`config.mk`:
```
export PLATFORM = ihp-sg13g2
export DESIGN_NAME = ps2_host_tx
export DESIGN_NICKNAME = d
export VERILOG_FILES = /design/src/rtl/ps2_pkg.sv /design/src/rtl/ps2_line_sync.sv /design/src/rtl/ps2_host_tx.sv
export SDC_FILE = /design/constraint.sdc
export NUM_CORES = 1
export LEC_CHECK = 0
export BUFFER_PORTS_ARGS = -buffer_cell sg13g2_buf_2
export CAP_MARGIN = 40
export CORE_MARGIN = 22
export CORE_UTILIZATION = 60
export DETAILED_ROUTE_END_ITERATION = 12
export GPL_TIMING_DRIVEN = 1
export PLACE_DENSITY_LB_ADDON = 0.3
export SETUP_SLACK_MARGIN = 0.3
export SLEW_MARGIN = 20
export SYNTH_ARGS = -nofsm -noshare
export SYNTH_HDL_FRONTEND = slang
export SYNTH_SLANG_ARGS = --single-unit
```
`constraint.sdc`:
```
create_clock -name clkin -period 1.88 [get_ports clkin]
set_clock_uncertainty 0.15 [all_clocks]
set_input_delay 0.188 -clock clkin [delete_from_list [all_inputs] [get_ports clkin]]
set_output_delay 0.188 -clock clkin [all_outputs]
set_load 0.01 [all_outputs]
```
`src/rtl/ps2_pkg.sv`:
```
// PS/2 shared definitions: host-tx state encoding, error codes, default timing.
// Latency: n/a (types and constants only).
// Backpressure: n/a.
package ps2_pkg;

  typedef enum logic [2:0] {
    ST_IDLE      = 3'd0,
    ST_INHIBIT   = 3'd1,
    ST_START     = 3'd2,
    ST_DATA      = 3'd3,
    ST_PARITY    = 3'd4,
    ST_STOP      = 3'd5,
    ST_ACK       = 3'd6,
    ST_WAIT_IDLE = 3'd7
  } ps2_tx_state_t;

  localparam logic [1:0] ERR_NONE    = 2'b00;
  localparam logic [1:0] ERR_TIMEOUT = 2'b01;
  localparam logic [1:0] ERR_NOACK   = 2'b10;

  // 120 us request-to-send and 15 ms edge-to-edge limit at 50 MHz
  localparam int INHIBIT_CYCLES_DEF = 6000;
  localparam int TIMEOUT_CYCLES_DEF = 750000;

  // PS/2 frames carry odd parity over the 8 data bits
  function automatic logic odd_parity(input logic [7:0] d);
    return ~^d;
  endfunction

endpackage

```
`src/rtl/ps2_line_sync.sv`:
```
// PS/2 pin conditioning: 2-FF synchronisers on clock and data plus a registered falling-edge strobe.
// Latency: synced levels 2 cycles after the pin, clk_fall strobe 3 cycles after the pin edge.
// Backpressure: none; free-running on every clkin cycle.
module ps2_line_sync (
  input  logic clkin,
  input  logic rstn,
  input  logic ps2_clk_in,
  input  logic ps2_dat_in,
  output logic clk_s,
  output logic dat_s,
  output logic clk_fall
);

  logic [1:0] clk_ff;
  logic [1:0] dat_ff;
  logic       clk_prev;

  // Idle bus is high, so reset to 1 to avoid a false edge when reset lifts
  always_ff @(posedge clkin or negedge rstn) begin
    if (!rstn) begin
      clk_ff   <= 2'b11;
      dat_ff   <= 2'b11;
      clk_prev <= 1'b1;
      clk_fall <= 1'b0;
    end else begin
      clk_ff   <= {clk_ff[0], ps2_clk_in};
      dat_ff   <= {dat_ff[0], ps2_dat_in};
      clk_prev <= clk_ff[1];
      clk_fall <= clk_prev & ~clk_ff[1];
    end
  end

  assign clk_s = clk_ff[1];
  assign dat_s = dat_ff[1];

endmodule

```
`src/rtl/ps2_host_tx.sv`:
```
// PS/2 host-to-device transmitter: RTS inhibit, 11-bit frame clocked by the device, ACK check.
// Latency: clock pulled 1 cycle after accept; data changes 1 cycle after each synced falling-edge strobe.
// Backpressure: tx_ready only in IDLE outside a done/err pulse; tx_valid while busy is ignored, no queueing.
module ps2_host_tx
  import ps2_pkg::*;
#(
  parameter int INHIBIT_CYCLES = INHIBIT_CYCLES_DEF,
  parameter int TIMEOUT_CYCLES = TIMEOUT_CYCLES_DEF
) (
  input  logic       clkin,
  input  logic       rstn,
  input  logic       ps2_clk_in,
  input  logic       ps2_dat_in,
  output logic       ps2_clk_oe,
  output logic       ps2_dat_oe,
  input  logic [7:0] tx_data,
  input  logic       tx_valid,
  output logic       tx_ready,
  output logic       tx_done,
  output logic       tx_err,
  output logic [1:0] err_code,
  output logic       rx_inhibit
);

  localparam int INH_W = $clog2(INHIBIT_CYCLES + 1);
  localparam int TO_W  = $clog2(TIMEOUT_CYCLES + 1);
  localparam logic [INH_W-1:0] INH_LAST = INH_W'(INHIBIT_CYCLES - 1);
  localparam logic [TO_W-1:0]  TO_LAST  = TO_W'(TIMEOUT_CYCLES - 1);

  logic clk_s, dat_s, clk_fall;

  ps2_line_sync u_sync (
    .clkin      (clkin),
    .rstn       (rstn),
    .ps2_clk_in (ps2_clk_in),
    .ps2_dat_in (ps2_dat_in),
    .clk_s      (clk_s),
    .dat_s      (dat_s),
    .clk_fall   (clk_fall)
  );

  ps2_tx_state_t    state_q, state_d;
  logic [7:0]       shreg_q, shreg_d;
  logic             parity_q, parity_d;
  logic             ack_q, ack_d;
  logic [2:0]       bits_q, bits_d;
  logic [INH_W-1:0] inh_q, inh_d;
  logic [TO_W-1:0]  to_q, to_d;
  logic             clk_oe_d, dat_oe_d, done_d, err_d;
  logic [1:0]       code_d;
  logic             timing;

  // The pulse cycle itself is not ready, so a new accept lands the cycle after done/err
  assign tx_ready   = (state_q == ST_IDLE) && !tx_done && !tx_err;
  assign rx_inhibit = (state_q != ST_IDLE);

  // State and registered pin/status outputs; async reset releases both lines immediately
  always_ff @(posedge clkin or negedge rstn) begin
    if (!rstn) begin
      state_q    <= ST_IDLE;
      shreg_q    <= '0;
      parity_q   <= 1'b0;
      ack_q      <= 1'b1;
      bits_q     <= '0;
      inh_q      <= '0;
      to_q       <= '0;
      ps2_clk_oe <= 1'b0;
      ps2_dat_oe <= 1'b0;
      tx_done    <= 1'b0;
      tx_err     <= 1'b0;
      err_code   <= ERR_NONE;
    end else begin
      state_q    <= state_d;
      shreg_q    <= shreg_d;
      parity_q   <= parity_d;
      ack_q      <= ack_d;
      bits_q     <= bits_d;
      inh_q      <= inh_d;
      to_q       <= to_d;
      ps2_clk_oe <= clk_oe_d;
      ps2_dat_oe <= dat_oe_d;
      tx_done    <= done_d;
      tx_err     <= err_d;
      err_code   <= code_d;
    end
  end

  // Next-state, frame shifting, edge-to-edge timeout and next values of the registered outputs
  always_comb begin
    state_d  = state_q;
    shreg_d  = shreg_q;
    parity_d = parity_q;
    ack_d    = ack_q;
    bits_d   = bits_q;
    inh_d    = inh_q;
    to_d     = to_q;
    clk_oe_d = ps2_clk_oe;
    dat_oe_d = ps2_dat_oe;
    done_d   = 1'b0;
    err_d    = 1'b0;
    code_d   = err_code;

    // Device-paced states are the ones guarded by the timeout
    timing = (state_q != ST_IDLE) && (state_q != ST_INHIBIT);
    if (timing) begin
      to_d = clk_fall ? '0 : to_q + 1'b1;
    end

    case (state_q)
      ST_IDLE: begin
        clk_oe_d = 1'b0;
        dat_oe_d = 1'b0;
        if (tx_valid && tx_ready) begin
          shreg_d  = tx_data;
          parity_d = odd_parity(tx_data);
          inh_d    = '0;
          clk_oe_d = 1'b1;
          state_d  = ST_INHIBIT;
        end
      end
      ST_INHIBIT: begin
        inh_d = inh_q + 1'b1;
        // Start bit goes low one cycle before the clock is let go
        if (inh_q == INH_LAST - 1'b1) begin
          dat_oe_d = 1'b1;
        end
        if (inh_q == INH_LAST) begin
          clk_oe_d = 1'b0;
          dat_oe_d = 1'b1;
          to_d     = '0;
          state_d  = ST_START;
        end
      end
      ST_START: begin
        if (clk_fall) begin
          dat_oe_d = ~shreg_q[0];
          shreg_d  = shreg_q >> 1;
          bits_d   = 3'd7;
          state_d  = ST_DATA;
        end
      end
      ST_DATA: begin
        if (clk_fall) begin
          if (bits_q != 3'd0) begin
            dat_oe_d = ~shreg_q[0];
            shreg_d  = shreg_q >> 1;
            bits_d   = bits_q - 1'b1;
          end else begin
            dat_oe_d = ~parity_q;
            state_d  = ST_PARITY;
          end
        end
      end
      ST_PARITY: begin
        if (clk_fall) begin
          dat_oe_d = 1'b0;
          state_d  = ST_STOP;
        end
      end
      ST_STOP: begin
        // 11th falling edge: the device should be holding data low as ACK
        if (clk_fall) begin
          ack_d   = dat_s;
          state_d = ST_ACK;
        end
      end
      ST_ACK: begin
        if (ack_q) begin
          err_d   = 1'b1;
          code_d  = ERR_NOACK;
          state_d = ST_IDLE;
        end else begin
          state_d = ST_WAIT_IDLE;
        end
      end
      ST_WAIT_IDLE: begin
        if (clk_s && dat_s) begin
          done_d  = 1'b1;
          state_d = ST_IDLE;
        end
      end
      default: state_d = ST_IDLE;
    endcase

    // A falling edge in the expiry cycle wins over the timeout
    if (timing && !clk_fall && (to_q == TO_LAST) && !done_d && !err_d) begin
      clk_oe_d = 1'b0;
      dat_oe_d = 1'b0;
      err_d    = 1'b1;
      code_d   = ERR_TIMEOUT;
      state_d  = ST_IDLE;
    end
  end

endmodule
```
==> implementation parameters, run 1 <==
Parameter                              Value

Timing
  Worst hold slack after final layout ... 0.0172 ns
  Number of hold violations in the final report ... 0
  Max-fanout violation count ... 1
  Max-slew violation count ... 0
  Worst-case setup margin in the final layout ... 0.335 ns
  Unrepaired setup endpoints after global routing ... true
  Fraction of the cycle the final worst path needs ... 82.2%
  Number of setup violations in the final report ... 0
  Slew HR ... 88.7%
  Worst slew pin tran ... about 0.28 ns
  Crit path time final ... between 1.5 and 2 ns
  Accumulated negative setup slack ... 0 ns
  Achievable Freq ... 0.647 GHz

Critical path
  Type of origin of the critical path ... register
  Crit path DAT ... 1.60 ns
  Capturing element type of the critical path ... register
  Worst setup path category ... register to register
  Worst-path fanout max ... 5
  WP data required ... 1.93 ns
  Number of cells on the worst reg-to-reg path ... 8

Detailed routing
  Routed via count divided by cell count ... 6.24
  WL/cell ... 23.2 µm
  First-pass detailed-route iteration total ... 4
  Total Routed Length ... 9.54 mm
  Drc violations ... 0
  Final ANT Viol Nets ... 0
  Count of vias placed by the detailed router ... approximately 2,600
  Number of violations reported at the end of detailed-routing iteration 0 ... 148

Synthesis
  Post-synthesis cell area ... 5740 µm²
  Synthesis Warnings ... 1
  Seq cells post-synth ... about 60
  Synth unique cells ... 30
  Post-synthesis sequential area ratio ... 52.1%
  Number of instances in the synthesized netlist ... 333
  Synth Net Count ... roughly 350
  Average instance area after synthesis ... 17.2 µm²
  Predominant post-synthesis flop cell ... dfrbpq_1

Cells and area
  Final instance count without filler cells ... slightly above 400
  Layout Area Growth over Synthesis ... 16.9%
  Layout cell share with drive strength beyond 1 ... 16.1%
  FF+latch area ... 3000 µm²
  Number of antenna repair diodes ... 0
  Number of filler cells placed in the layout ... about 400
  Multi-input logic area ... 2560 µm²
  Net count of the finished layout ... 423

Power and ir drop
  Total Power ... 4.40 mW
  Relative contribution of sequential cells to total power ... 52.1%
  Sw Pwr ... 1.09 mW
  Clk network pwr share ... 22.8%
  Static Leakage ... 202 nW
  Comb power frac ... about a quarter
  Worst voltage drop across the vdd grid ... about 6700 µV
  PwrDens ... 656 nW/µm²
  Net switching share of the total power ... 24.8%
  P_int ... 3.31 mW

Floorplan
  Area of the core ... around 9000 µm²
  Initial Util ... 62.3%
  Die outline area ... 20,100 µm²
  Total I/O pin count ... 21
  # rows ... 25
  Number of tap instances ... 0
  Die W ... roughly 140 µm
  DIE HEIGHT ... 142 µm

Placement
  Post-placement setup slack ... 0.227 ns
  Placed cells ... 366
  HPWL reported at the end of detailed placement ... 6.81 mm
  Placer Congestion ... 0.493
  Number of input and output port buffers inserted ... 20

GRT
  Total congestion overflow after global routing ... 0
  Gr usage total ... 6.52%
  Number of global-route vias before repair ... approximately 2,500
  Number of antenna violations at the first check in global routing ... 0
  First-pass GRT wire length ... 14.8 mm
  Maximum number of pins on one net before global-route repair ... 17

Clocking
  TritonCTS clock tree ... done
  Clock Root Buffer ... buf_4
  Clock transition at the registers of the reported paths ... 0.03 ns
  Sinks on the clock net ... just over 60
  CTS H-tree depth ... 4
  Later-pin clock latency in the skew report ... between 0.3 and 0.4 ns
  Inserted Clock Buffers ... 17
  Maximum buffer depth of the clock tree ... 2

Run status
  Failing checks ... max-fanout violations
  Status ... finished, violations left

Flow run
  Max Cap Viol ... 0

Worst hold path
  Tightest Hold Check Type ... input port to register
  Hold depth ... 3
## cells in the final DEF, fill, tap and decap left out, types with 5 or more instances in the layout
cell type      count
dfrbpq_1          57
nor2_1            42
buf_1             34
o21ai_1           32
buf_2             29
nand2_1           22
mux2_1            22
inv_1             20
buf_8             16
a21oi_1           15
nand3_1           14
xor2_1            13
xnor2_1           12
and2_1             9
nor3_1             9
nand4_1            8
dlygate4sd3_1      7
nand2b_1           5
a21o_1             5
## power by group through the flow
stage | Combinational [mW] | Sequential, mW | Clock (mW)
2_1_floorplan | 0.779 | 2.27 | 0
3_3_place_gp | 0.950 | 2.29 | 0
3_5_place_dp | 0.976 | 2.31 | 0
4_1_cts | 1.01 | 2.29 | 1.02
5_1_grt | 1.22 | 2.32 | 1.07
6_report | 1.11 | 2.29 | 1.00
## critical path, stage by stage (launching register included)
cell,delay [ns]
dfrbpq_2,0.19
or2_2,0.16
buf_4,0.09
nor4_2,0.18
nand2_2,0.10
buf_1,0.13
a22oi_1,0.11
o21ai_1,0.13
mux2_1,0.17
## registers in the layout, summed over array words and instances (netlist names), 2 cells and up
signal	cells
bits_q	3
err_code	2
inh_q	13
shreg_q	8
state_q	3
to_q	20
u_sync.clk_ff	2
u_sync.dat_ff	2
## cells by family after synthesis
logic type	after synthesis	synth area share (%)
AOI/OAI and AO/OA	56	9.32
xor gates and xnor gates	25	6.32
buffers and inverters	31	4.24
DFF	61	52.1
muxes	22	6.95
and+or+nand+nor	138	21.1
## stage by stage
| step | util, % | instance area [µm²] |
|---|---|---|
| 4_1_cts | 70.3 | 6470 |
| 3_3_place_gp | 64.8 | 5970 |
| 6_report | 72.9 | 6710 |
| 5_1_grt | 72.9 | 6710 |
| 3_5_place_dp | 64.8 | 5970 |
| 2_1_floorplan | - | 5740 |
## cell usage after synthesis (3+ instances only)
cell       n  area share, %
dfrbpq_1  61             52
nor2_1    43            5.4
o21ai_1   32            5.1
nand2_1   24            3.0
mux2_1    22            7.0
inv_1     17            1.6
a21oi_1   16            2.5
nand3_1   14            2.2
xor2_1    13            3.3
xnor2_1   12            3.0
and2_1    10            1.6
buf_1      9            1.1
nor3_1     9            1.4
nand4_1    8            1.5
nor2b_1    7            1.1
nor4_1     6            1.1
a21o_1     5            1.1
nand2b_1   5           0.79
or4_1      3           0.76
## layout make-up
| type | count | area share, % |
|---|---|---|
| Clock inverter | 3 | 0.243 |
| Inverter | 17 | 1.38 |
| Sequential cell | 61 | 44.6 |
| Clock buffer | 17 | 5.84 |
| Multi-Input combinational cell | 241 | 38.2 |
| Timing Repair Buffer | 72 | 9.73 |
## final timing paths
path	startpoint	to	slack, ns
hold / removal	tx_data[1]	shreg_q[1]$_DFFE_PN0P_	0.02
setup reg to reg	state_q[1]$_DFFE_PN0P_	state_q[0]$_DFFE_PN0P_	0.34
min in group asynchronous	rstn	to_q[19]$_DFF_PN0_	0.29
hold reg to reg	u_sync.dat_ff[0]$_DFF_PN1_	u_sync.dat_ff[1]$_DFF_PN1_	0.05
setup / recovery	state_q[1]$_DFFE_PN0P_	state_q[0]$_DFFE_PN0P_	0.34
max in group asynchronous	rstn	tx_done$_DFF_PN0_	0.73
## metal layers
layer / global-route usage [%] / wire (µm)
Metal5: 0 / 0
Metal4: 0 / 442
Metal3: 10.6 / 4070
Metal2: 16.2 / 5020
## repair_timing
| item | CTS | global route |
|---|---|---|
| hold buffers | 4 | 3 |
| pin swaps | 3 | 14 |
| gates resized for setup | 5 | 17 |
| endpoints found under the setup margin | 27 | 36 |
| setup buffers | 1 | 17 |
| hold endpoints to repair | 5 | 3 |
Power figures use the tool's default switching activity.
==> run 2: changes to the inputs <==
--- a/config.mk
+++ b/config.mk
@@ -5,10 +5,11 @@
 export SDC_FILE = /design/constraint.sdc
 export NUM_CORES = 1
 export LEC_CHECK = 0
+export ABC_AREA = 1
 export BUFFER_PORTS_ARGS = -buffer_cell sg13g2_buf_2
 export CAP_MARGIN = 40
 export CORE_MARGIN = 22
-export CORE_UTILIZATION = 60
+export CORE_UTILIZATION = 59
 export DETAILED_ROUTE_END_ITERATION = 12
 export GPL_TIMING_DRIVEN = 1
 export PLACE_DENSITY_LB_ADDON = 0.3
==> constraint.sdc (replaced) <==
create_clock -name clkin -period 1.53 [get_ports clkin]
set_clock_uncertainty 0.15 [all_clocks]
set_input_delay 0.153 -clock clkin [delete_from_list [all_inputs] [get_ports clkin]]
set_output_delay 0.153 -clock clkin [all_outputs]
set_load 0.01 [all_outputs]
==> run 2 against run 1 <==
  * The flow finishes with violations (max-fanout violations, negative setup slack)
  * Power rose by 47%
  * Sequential share of layout area decreased by 8.5 points
  * Core utilization rose by 18 points
  * Highest routed layer is now Metal5
==> implementation parameters, run 2 <==
Parameter                              Value

Run status
  Status ... finished, violations left (unchanged)
  Failing checks ... max-fanout violations, negative setup slack (was max-fanout violations)

Cells and area
  Layout cell share with drive strength beyond 1 ... 32.6% (was 16.1%)
  Largest registers ... to_q: 20 flops, inh_q: 13 flops, shreg_q: 8 flops (unchanged)
  Largest reg by FF count ... to_q (unchanged)
  Most common cell after layout, fill and taps aside ... buf_1 (was dfrbpq_1)
  Flip-flop count of the largest register, all copies and words added ... 20 (unchanged)
  Number of antenna repair diodes ... 0 (unchanged)
  FF+latch area ... 3010 µm² (was 3000 µm²)
  Multi-input logic area ... 2580 µm² (was 2560 µm²)
  Net count of the finished layout ... 602 (was 423)
  Commonest cells after routing, fill and taps aside ... buf_1, dfrbpq_1, buf_2 (was dfrbpq_1, nor2_1, buf_1)
  Layout Area Growth over Synthesis ... 50.4% (was 16.9%)
  Number of filler cells placed in the layout ... 199 (was 402)

Detailed routing
  Drc violations ... 0 (unchanged)
  Routed via count divided by cell count ... 6.54 (was 6.24)
  First-pass detailed-route iteration total ... 5 (was 4)
  Total Routed Length ... 17.7 mm (was 9.54 mm)
  Final ANT Viol Nets ... 0 (unchanged)
  Count of vias placed by the detailed router ... 3,935 (was 2,565)
  Routed length on Metal4 ... 3.13 mm (was 442 µm)
  Metal3 layer wire length in the routed design ... 5.99 mm (was 4.07 mm)
  Metal2 Routed Length ... 8.52 mm (was 5.02 mm)
  WL/cell ... 29.3 µm (was 23.2 µm)
  Number of violations reported at the end of detailed-routing iteration 0 ... 460 (was 148)

Synthesis
  Post-synthesis sequential area ratio ... 54.0% (was 52.1%)
  Most instantiated library cell after synthesis ... dfrbpq_1 (unchanged)
  Number of instances in the synthesized netlist ... 376 (was 333)
  Average instance area after synthesis ... 14.7 µm² (was 17.2 µm²)
  Area leader, netlist ... dfrbpq_1 (unchanged)
  Cell types with the highest counts after synthesis ... dfrbpq_1, inv_1, nor2_1 (was dfrbpq_1, nor2_1, o21ai_1)
  Post-synthesis cell area ... 5530 µm² (was 5740 µm²)
  Synth Net Count ... 389 (was 346)
  Synthesis Warnings ... 1 (unchanged)
  Main area contributors after synthesis ... dfrbpq_1, nor2_1, nand2_1, o21ai_1, inv_1 (was dfrbpq_1, mux2_1, nor2_1, o21ai_1, xor2_1)
  Seq cells post-synth ... 61 (unchanged)
  Share of Yosys cell area claimed by the top area cell type ... 54.0% (was 52.1%)
  Synth unique cells ... 24 (was 30)
  Predominant post-synthesis flop cell ... dfrbpq_1 (unchanged)

Timing
  Number of hold violations in the final report ... 0 (unchanged)
  Worst slew pin tran ... 0.283 ns (about the same)
  Max-slew violation count ... 0 (unchanged)
  Worst hold slack after final layout ... 0.0598 ns (was 0.0172 ns)
  Crit path time final ... 2.03 ns (was 1.54 ns)
  Fraction of the cycle the final worst path needs ... 133% (was 82.2%)
  Slew HR ... 88.7% (about the same)
  Unrepaired setup endpoints after global routing ... true (unchanged)
  Number of setup violations in the final report ... 33 (was 0)
  Worst-case setup margin in the final layout ... -0.497 ns (was 0.335 ns)
  Achievable Freq ... 0.493 GHz (was 0.647 GHz)
  Max-fanout violation count ... 1 (unchanged)

Worst hold path
  Tightest Hold Check Type ... register to register (was input port to register)
  Worst Min Path Start ... u_sync.clk_ff[0]$_DFF_PN1_ (was tx_data[1])

Clocking
  Maximum buffer depth of the clock tree ... 2 (unchanged)
  Later-pin clock latency in the skew report ... 0.34 ns (was 0.33 ns)
  Clock transition at the registers of the reported paths ... 0.04 ns (was 0.03 ns)
  TritonCTS clock tree ... done (unchanged)
  CTS H-tree depth ... 4 (unchanged)
  Inserted Clock Buffers ... 17 (unchanged)
  Clock Root Buffer ... buf_4 (unchanged)
  Sinks on the clock net ... 61 (unchanged)

Floorplan
  Area of the core ... 9120 µm² (was 9210 µm²)
  Initial Util ... 60.7% (was 62.3%)
  Die outline area ... 19,800 µm² (was 20,100 µm²)
  Total I/O pin count ... 21 (unchanged)
  DIE HEIGHT ... 141 µm (was 142 µm)
  Die W ... 141 µm (was 142 µm)
  Number of tap instances ... 0 (unchanged)
  # rows ... 25 (unchanged)

GRT
  Number of antenna violations at the first check in global routing ... 0 (unchanged)
  Total congestion overflow after global routing ... 0 (unchanged)
  Gr usage total ... 9.60% (was 6.52%)
  First-pass GRT wire length ... 21.3 mm (was 14.8 mm)
  Maximum number of pins on one net before global-route repair ... 17 (unchanged)
  Number of global-route vias before repair ... 3,329 (was 2,539)

Critical path
  Type of origin of the critical path ... register (unchanged)
  WP data required ... 1.59 ns (was 1.93 ns)
  Worst setup path category ... register to register (unchanged)
  Capturing element type of the critical path ... register (unchanged)
  Crit path DAT ... 2.09 ns (was 1.60 ns)
  Worst-path fanout max ... 4 (was 5)
  CP startpoint ... to_q[3]$_DFF_PN0_ (was state_q[1]$_DFFE_PN0P_)
  Worst reg2reg path startpoint ... to_q[3]$_DFF_PN0_ (was state_q[1]$_DFFE_PN0P_)

Power and ir drop
  Static Leakage ... 142 nW (was 202 nW)
  Worst voltage drop across the vdd grid ... 10,000 µV (was 6720 µV)
  Total Power ... 6.45 mW (was 4.40 mW)
  PwrDens ... 775 nW/µm² (was 656 nW/µm²)

Placement
  Number of input and output port buffers inserted ... 20 (unchanged)
  Placer Congestion ... 0.471 (was 0.493)
  HPWL reported at the end of detailed placement ... 7.23 mm (was 6.81 mm)

Flow run
  Max Cap Viol ... 0 (unchanged)
==> run 2: changes by cell type in the layout (fill, tap and decap cells not counted), sizes merged, moves of 12 or more <==
cell,before,now
buf,82,215
inv,20,63
mux2,22,0
nand2,25,56
nor2,43,58
nor3,9,31
xor2,13,1
==> run 2: metrics by stage <==
step	utilization [%]	setup slack, ns	cells	setup TNS [ns]	area (µm²)
detailed placement	68.5	-0.0579	453	-0.300	6240
global placement	68.5	0.00988	453	0	6240
global route	91.2	-0.624	602	-8.67	8320
CTS	85.1	-0.0598	567	-0.128	7760
finish	91.2	-0.497	602	-6.45	8320
floorplan	-	-0.168	376	-0.497	5660
==> run 2: what timing repair did <==
item / CTS / global route
hold buffers: 12 / 0
endpoints found under the hold margin: 15 / 0
setup buffers: 70 / 35
setup endpoints to repair: 53 / 56
pin swaps: 33 / 38
gates resized for setup: 64 / 69
==> run 2: worst paths after layout <==
path / cells past startpoint / to / slack [ns]
worst max-delay path: 12 / to_q[18]$_DFF_PN0_ / -0.50
worst min-delay path: 0 / u_sync.clk_ff[1]$_DFF_PN1_ / 0.06
worst max register to register: 12 / to_q[18]$_DFF_PN0_ / -0.50
worst min register to register: 0 / u_sync.clk_ff[1]$_DFF_PN1_ / 0.06
max in group asynchronous: 4 / inh_q[2]$_DFFE_PN0P_ / 0.48
min in group asynchronous: 2 / parity_q$_DFFE_PN0P_ / 0.27
==> run 2: area by class of cell <==
class / count / share of cell area (%)
Clock buffer: 29 / 5.76
Clock inverter: 3 / 0.196
Inverter: 60 / 4.80
Multi-Input combinational cell: 251 / 31.0
Sequential cell: 61 / 36.1
Timing Repair Buffer: 198 / 22.1
==> run 2: critical path, stage by stage (launching register included) <==
cell,delay (ns)
dfrbpq_1,0.20
nand2_1,0.09
inv_1,0.08
nand4_1,0.21
nor3_2,0.14
nand3_1,0.18
nor3_2,0.15
nand3_1,0.17
buf_2,0.12
nor3_2,0.15
buf_1,0.13
o21ai_1,0.06
nor2b_1,0.07
==> run 2: kinds of logic (layout without fill, tap and decap cells) <==
kind of cell	after synthesis	count (layout)	synth area share [%]
buf+inv	64	290	6.49
flops	61	61	54.0
xor+xnor	7	7	1.84
compound gates	61	61	10.2
simple gates	183	183	27.4
==> run 2: per-layer routing <==
layer   GRT usage (%)  part of all wire, %  vias up
Metal3           12.4                   34      429
Metal2           27.1                   48     1791
Metal5              0                 0.15        -
Metal4           1.04                   18       10
Metal1              -                    -     1705
==> run 2: power breakdown <==
group	internal (mW)	switching [mW]
combinational	0.863	1.22
sequential	2.76	0.175
clock	0.882	0.548
==> run 3: changes to the inputs <==
--- a/config.mk
+++ b/config.mk
@@ -12,6 +12,7 @@
 export CORE_UTILIZATION = 59
 export DETAILED_ROUTE_END_ITERATION = 12
 export GPL_TIMING_DRIVEN = 1
+export MAX_ROUTING_LAYER = Metal4
 export PLACE_DENSITY_LB_ADDON = 0.3
 export SETUP_SLACK_MARGIN = 0.3
 export SLEW_MARGIN = 20
==> run 3 against run 2 <==
  * The run still ends with max-fanout violations, negative setup slack unresolved
  * Wire length increased by 3.3%
  * Final area increased by 0.20%
  * Clock-buffer cell count unchanged
  * Power increased by 0.41%
  * Clock power about the same
==> implementation parameters, run 3 (synthesis gave the netlist of run 2 again) <==
Parameter                              Value

Detailed routing
  Routed via count divided by cell count ... 6.72 (was 6.54)
  Final ANT Viol Nets ... 0 (unchanged)
  WL/cell ... 30.4 µm (was 29.3 µm)
  Count of vias placed by the detailed router ... 4,033 (was 3,935)
  First-pass detailed-route iteration total ... 5 (unchanged)
  Drc violations ... 0 (unchanged)
  Number of violations reported at the end of detailed-routing iteration 0 ... 493 (was 460)
  Total Routed Length ... 18.2 mm (was 17.7 mm)

Critical path
  RR Endpoint ... to_q[18]$_DFF_PN0_ (unchanged)
  Critical Path, Cell by Cell ... nand2_1 > inv_1 > nand4_1 > nor3_2 > nand3_1 > nor3_2 > nand3_1 > buf_2 > nor3_2 > buf_1 > o21ai_1 > nor2b_1 (unchanged)
  Worst-case register-to-register setup slack ... -0.51 ns (was -0.50 ns)
  Worst reg2reg path startpoint ... to_q[3]$_DFF_PN0_ (unchanged)
  Worst setup path category ... register to register (unchanged)
  CP max stage delay ... 0.21 ns (about the same)
  Crit path DAT ... 2.10 ns (was 2.09 ns)
  Worst-path fanout max ... 4 (unchanged)
  Type of origin of the critical path ... register (unchanged)
  Master of the slowest instance on the critical path ... dfrbpq_1 (was nand4_1)
  Capturing element type of the critical path ... register (unchanged)
  Number of buffers and inverters on the critical path ... 3 (unchanged)
  Number of cells on the worst reg-to-reg path ... 12 (unchanged)
  Cell type with the highest occurrence count on the critical path ... nor3_2 (unchanged)
  WP data required ... 1.60 ns (was 1.59 ns)
  Cell type group with the largest total delay on the critical path ... simple AND/OR/NAND/NOR gates (unchanged)

Timing
  Crit path time final ... 2.04 ns (was 2.03 ns)
  Worst slew pin tran ... 0.276 ns (was 0.283 ns)
  Max-slew violation count ... 0 (unchanged)
  Max-fanout violation count ... 1 (unchanged)
  Unrepaired setup endpoints after global routing ... true (unchanged)
  Number of hold violations in the final report ... 0 (unchanged)
  Fraction of the cycle the final worst path needs ... 133% (about the same)
  Worst-case setup margin in the final layout ... -0.509 ns (was -0.497 ns)
  Worst hold slack after final layout ... 0.0594 ns (was 0.0598 ns)
  Achievable Freq ... 0.491 GHz (was 0.493 GHz)
  Number of setup violations in the final report ... 41 (was 33)
  Slew HR ... 89.0% (was 88.7%)

GRT
  Gr usage total ... 13.4% (was 9.60%)
  Total congestion overflow after global routing ... 0 (unchanged)
  Number of antenna violations at the first check in global routing ... 0 (unchanged)
  First-pass GRT wire length ... 21.4 mm (was 21.3 mm)
  Number of global-route vias before repair ... 3,332 (was 3,329)
  Maximum number of pins on one net before global-route repair ... 17 (unchanged)

Cells and area
  Layout cell share with drive strength beyond 1 ... 32.8% (was 32.6%)
  Net count of the finished layout ... 600 (was 602)
  Largest reg by FF count ... to_q (unchanged)
  Number of antenna repair diodes ... 0 (unchanged)
  Multi-input logic area ... 2580 µm² (unchanged)
  Flip-flop count of the largest register, all copies and words added ... 20 (unchanged)
  Layout Area Growth over Synthesis ... 50.7% (was 50.4%)
  Share of the core filled with cells in the final layout ... 91.4% (was 91.2%)
  Final non-filler cell area ... 8340 µm² (was 8320 µm²)
  Number of filler cells placed in the layout ... 200 (was 199)
  Largest registers ... to_q: 20 flops, inh_q: 13 flops, shreg_q: 8 flops (unchanged)
  Most common cell after layout, fill and taps aside ... buf_1 (unchanged)
  Commonest cells after routing, fill and taps aside ... buf_1, dfrbpq_1, buf_2 (unchanged)
  Final instance count without filler cells ... 600 (was 602)
  FF+latch area ... 3010 µm² (unchanged)

Clocking
  Later-pin clock latency in the skew report ... 0.34 ns (about the same)
  TritonCTS clock tree ... done (unchanged)
  CTS H-tree depth ... 4 (unchanged)
  Sinks on the clock net ... 61 (unchanged)
  Maximum buffer depth of the clock tree ... 2 (unchanged)
  Inserted Clock Buffers ... 17 (unchanged)
  Clock Root Buffer ... buf_4 (unchanged)
  Clock transition at the registers of the reported paths ... 0.04 ns (about the same)

Run status
  Failing checks ... max-fanout violations, negative setup slack (unchanged)
  Status ... finished, violations left (unchanged)

Worst hold path
  Worst Min Path Start ... u_sync.dat_ff[0]$_DFF_PN1_ (was u_sync.clk_ff[0]$_DFF_PN1_)
  Hold depth ... 0 (unchanged)
  Tightest Hold Check Type ... register to register (unchanged)
  Worst-case hold path end point ... u_sync.dat_ff[1]$_DFF_PN1_ (was u_sync.clk_ff[1]$_DFF_PN1_)

Placement
  Placed cells ... 453 (unchanged)
  Number of input and output port buffers inserted ... 20 (unchanged)
  Placed inst area ... 6240 µm² (unchanged)
  Placer Congestion ... 0.577 (was 0.471)
  HPWL reported at the end of detailed placement ... 7.23 mm (unchanged)

Power and ir drop
  Static Leakage ... 142 nW (about the same)
  Worst voltage drop across the vdd grid ... 6980 µV (was 10,000 µV)
  PwrDens ... 777 nW/µm² (was 775 nW/µm²)

Floorplan
  Number of tap instances ... 0 (unchanged)
  Total I/O pin count ... 21 (unchanged)
  Initial Util ... 60.7% (unchanged)
  Die W ... 141 µm (unchanged)
  Area of the core ... 9120 µm² (unchanged)
  DIE HEIGHT ... 141 µm (unchanged)
  Die outline area ... 19,800 µm² (unchanged)
  # rows ... 25 (unchanged)

Flow run
  Max Cap Viol ... 0 (unchanged)
-- run 3: cell type report --
class,instances,area share (%)
Timing Repair Buffer,196,22.3
Clock buffer,29,5.75
Clock inverter,3,0.196
Multi-Input combinational cell,251,30.9
Inverter,60,4.79
Sequential cell,61,36.1
-- run 3: worst reg2reg max path, stage by stage, from the launching register on --
cell      delay [ns]
dfrbpq_1        0.21
nand2_1         0.07
inv_1           0.08
nand4_1         0.22
nor3_2          0.16
nand3_1         0.17
nor3_2          0.13
nand3_1         0.17
buf_2           0.13
nor3_2          0.16
buf_1           0.13
o21ai_1         0.08
nor2b_1         0.07
-- run 3: how the worst max path moves through the flow --
stage,to,slack [ns],from,cells past startpoint
3_3_place_gp,state_q[1]$_DFFE_PN0P_,0.01,to_q[19]$_DFF_PN0_,12
6_report,to_q[18]$_DFF_PN0_,-0.51,to_q[3]$_DFF_PN0_,12
3_5_place_dp,state_q[2]$_DFFE_PN0P_,-0.06,to_q[19]$_DFF_PN0_,12
5_1_grt,to_q[18]$_DFF_PN0_,-0.61,to_q[3]$_DFF_PN0_,12
2_1_floorplan,to_q[19]$_DFF_PN0_,-0.17,state_q[1]$_DFFE_PN0P_,11
4_1_cts,to_q[19]$_DFF_PN0_,-0.06,to_q[0]$_DFF_PN0_,12
-- run 3: through the flow --
stage / setup TNS [ns] / worst slack (ns) / power [mW]
after floorplan: -0.497 / -0.168 / 3.80
after detailed placement: -0.300 / -0.0579 / 4.24
after global placement: 0 / 0.00988 / 4.19
final: -6.88 / -0.509 / 6.48
after global routing: -8.60 / -0.606 / 6.65
after CTS: -0.128 / -0.0598 / 5.80
-- run 3: layer usage --
metal	track usage (%)	share of wire, %	routed length [µm]
Metal5	-	0	0
Metal4	1.09	17	3050
Metal3	12.4	35	6350
Metal2	27.1	48	8840
-- run 3: timing repair --
action | CTS | global route
resized for setup | 64 | 71
endpoints found under the setup margin | 53 | 56
pin swaps | 33 | 37
endpoints found under the hold margin | 15 | 0
setup buffers | 70 | 33
hold buffers | 12 | 0
-- run 3: power breakdown --
part,total (mW),internal [mW],switching [mW]
registers,2.94,2.76,0.184
logic,2.10,0.856,1.24
clock network,1.43,0.882,0.551
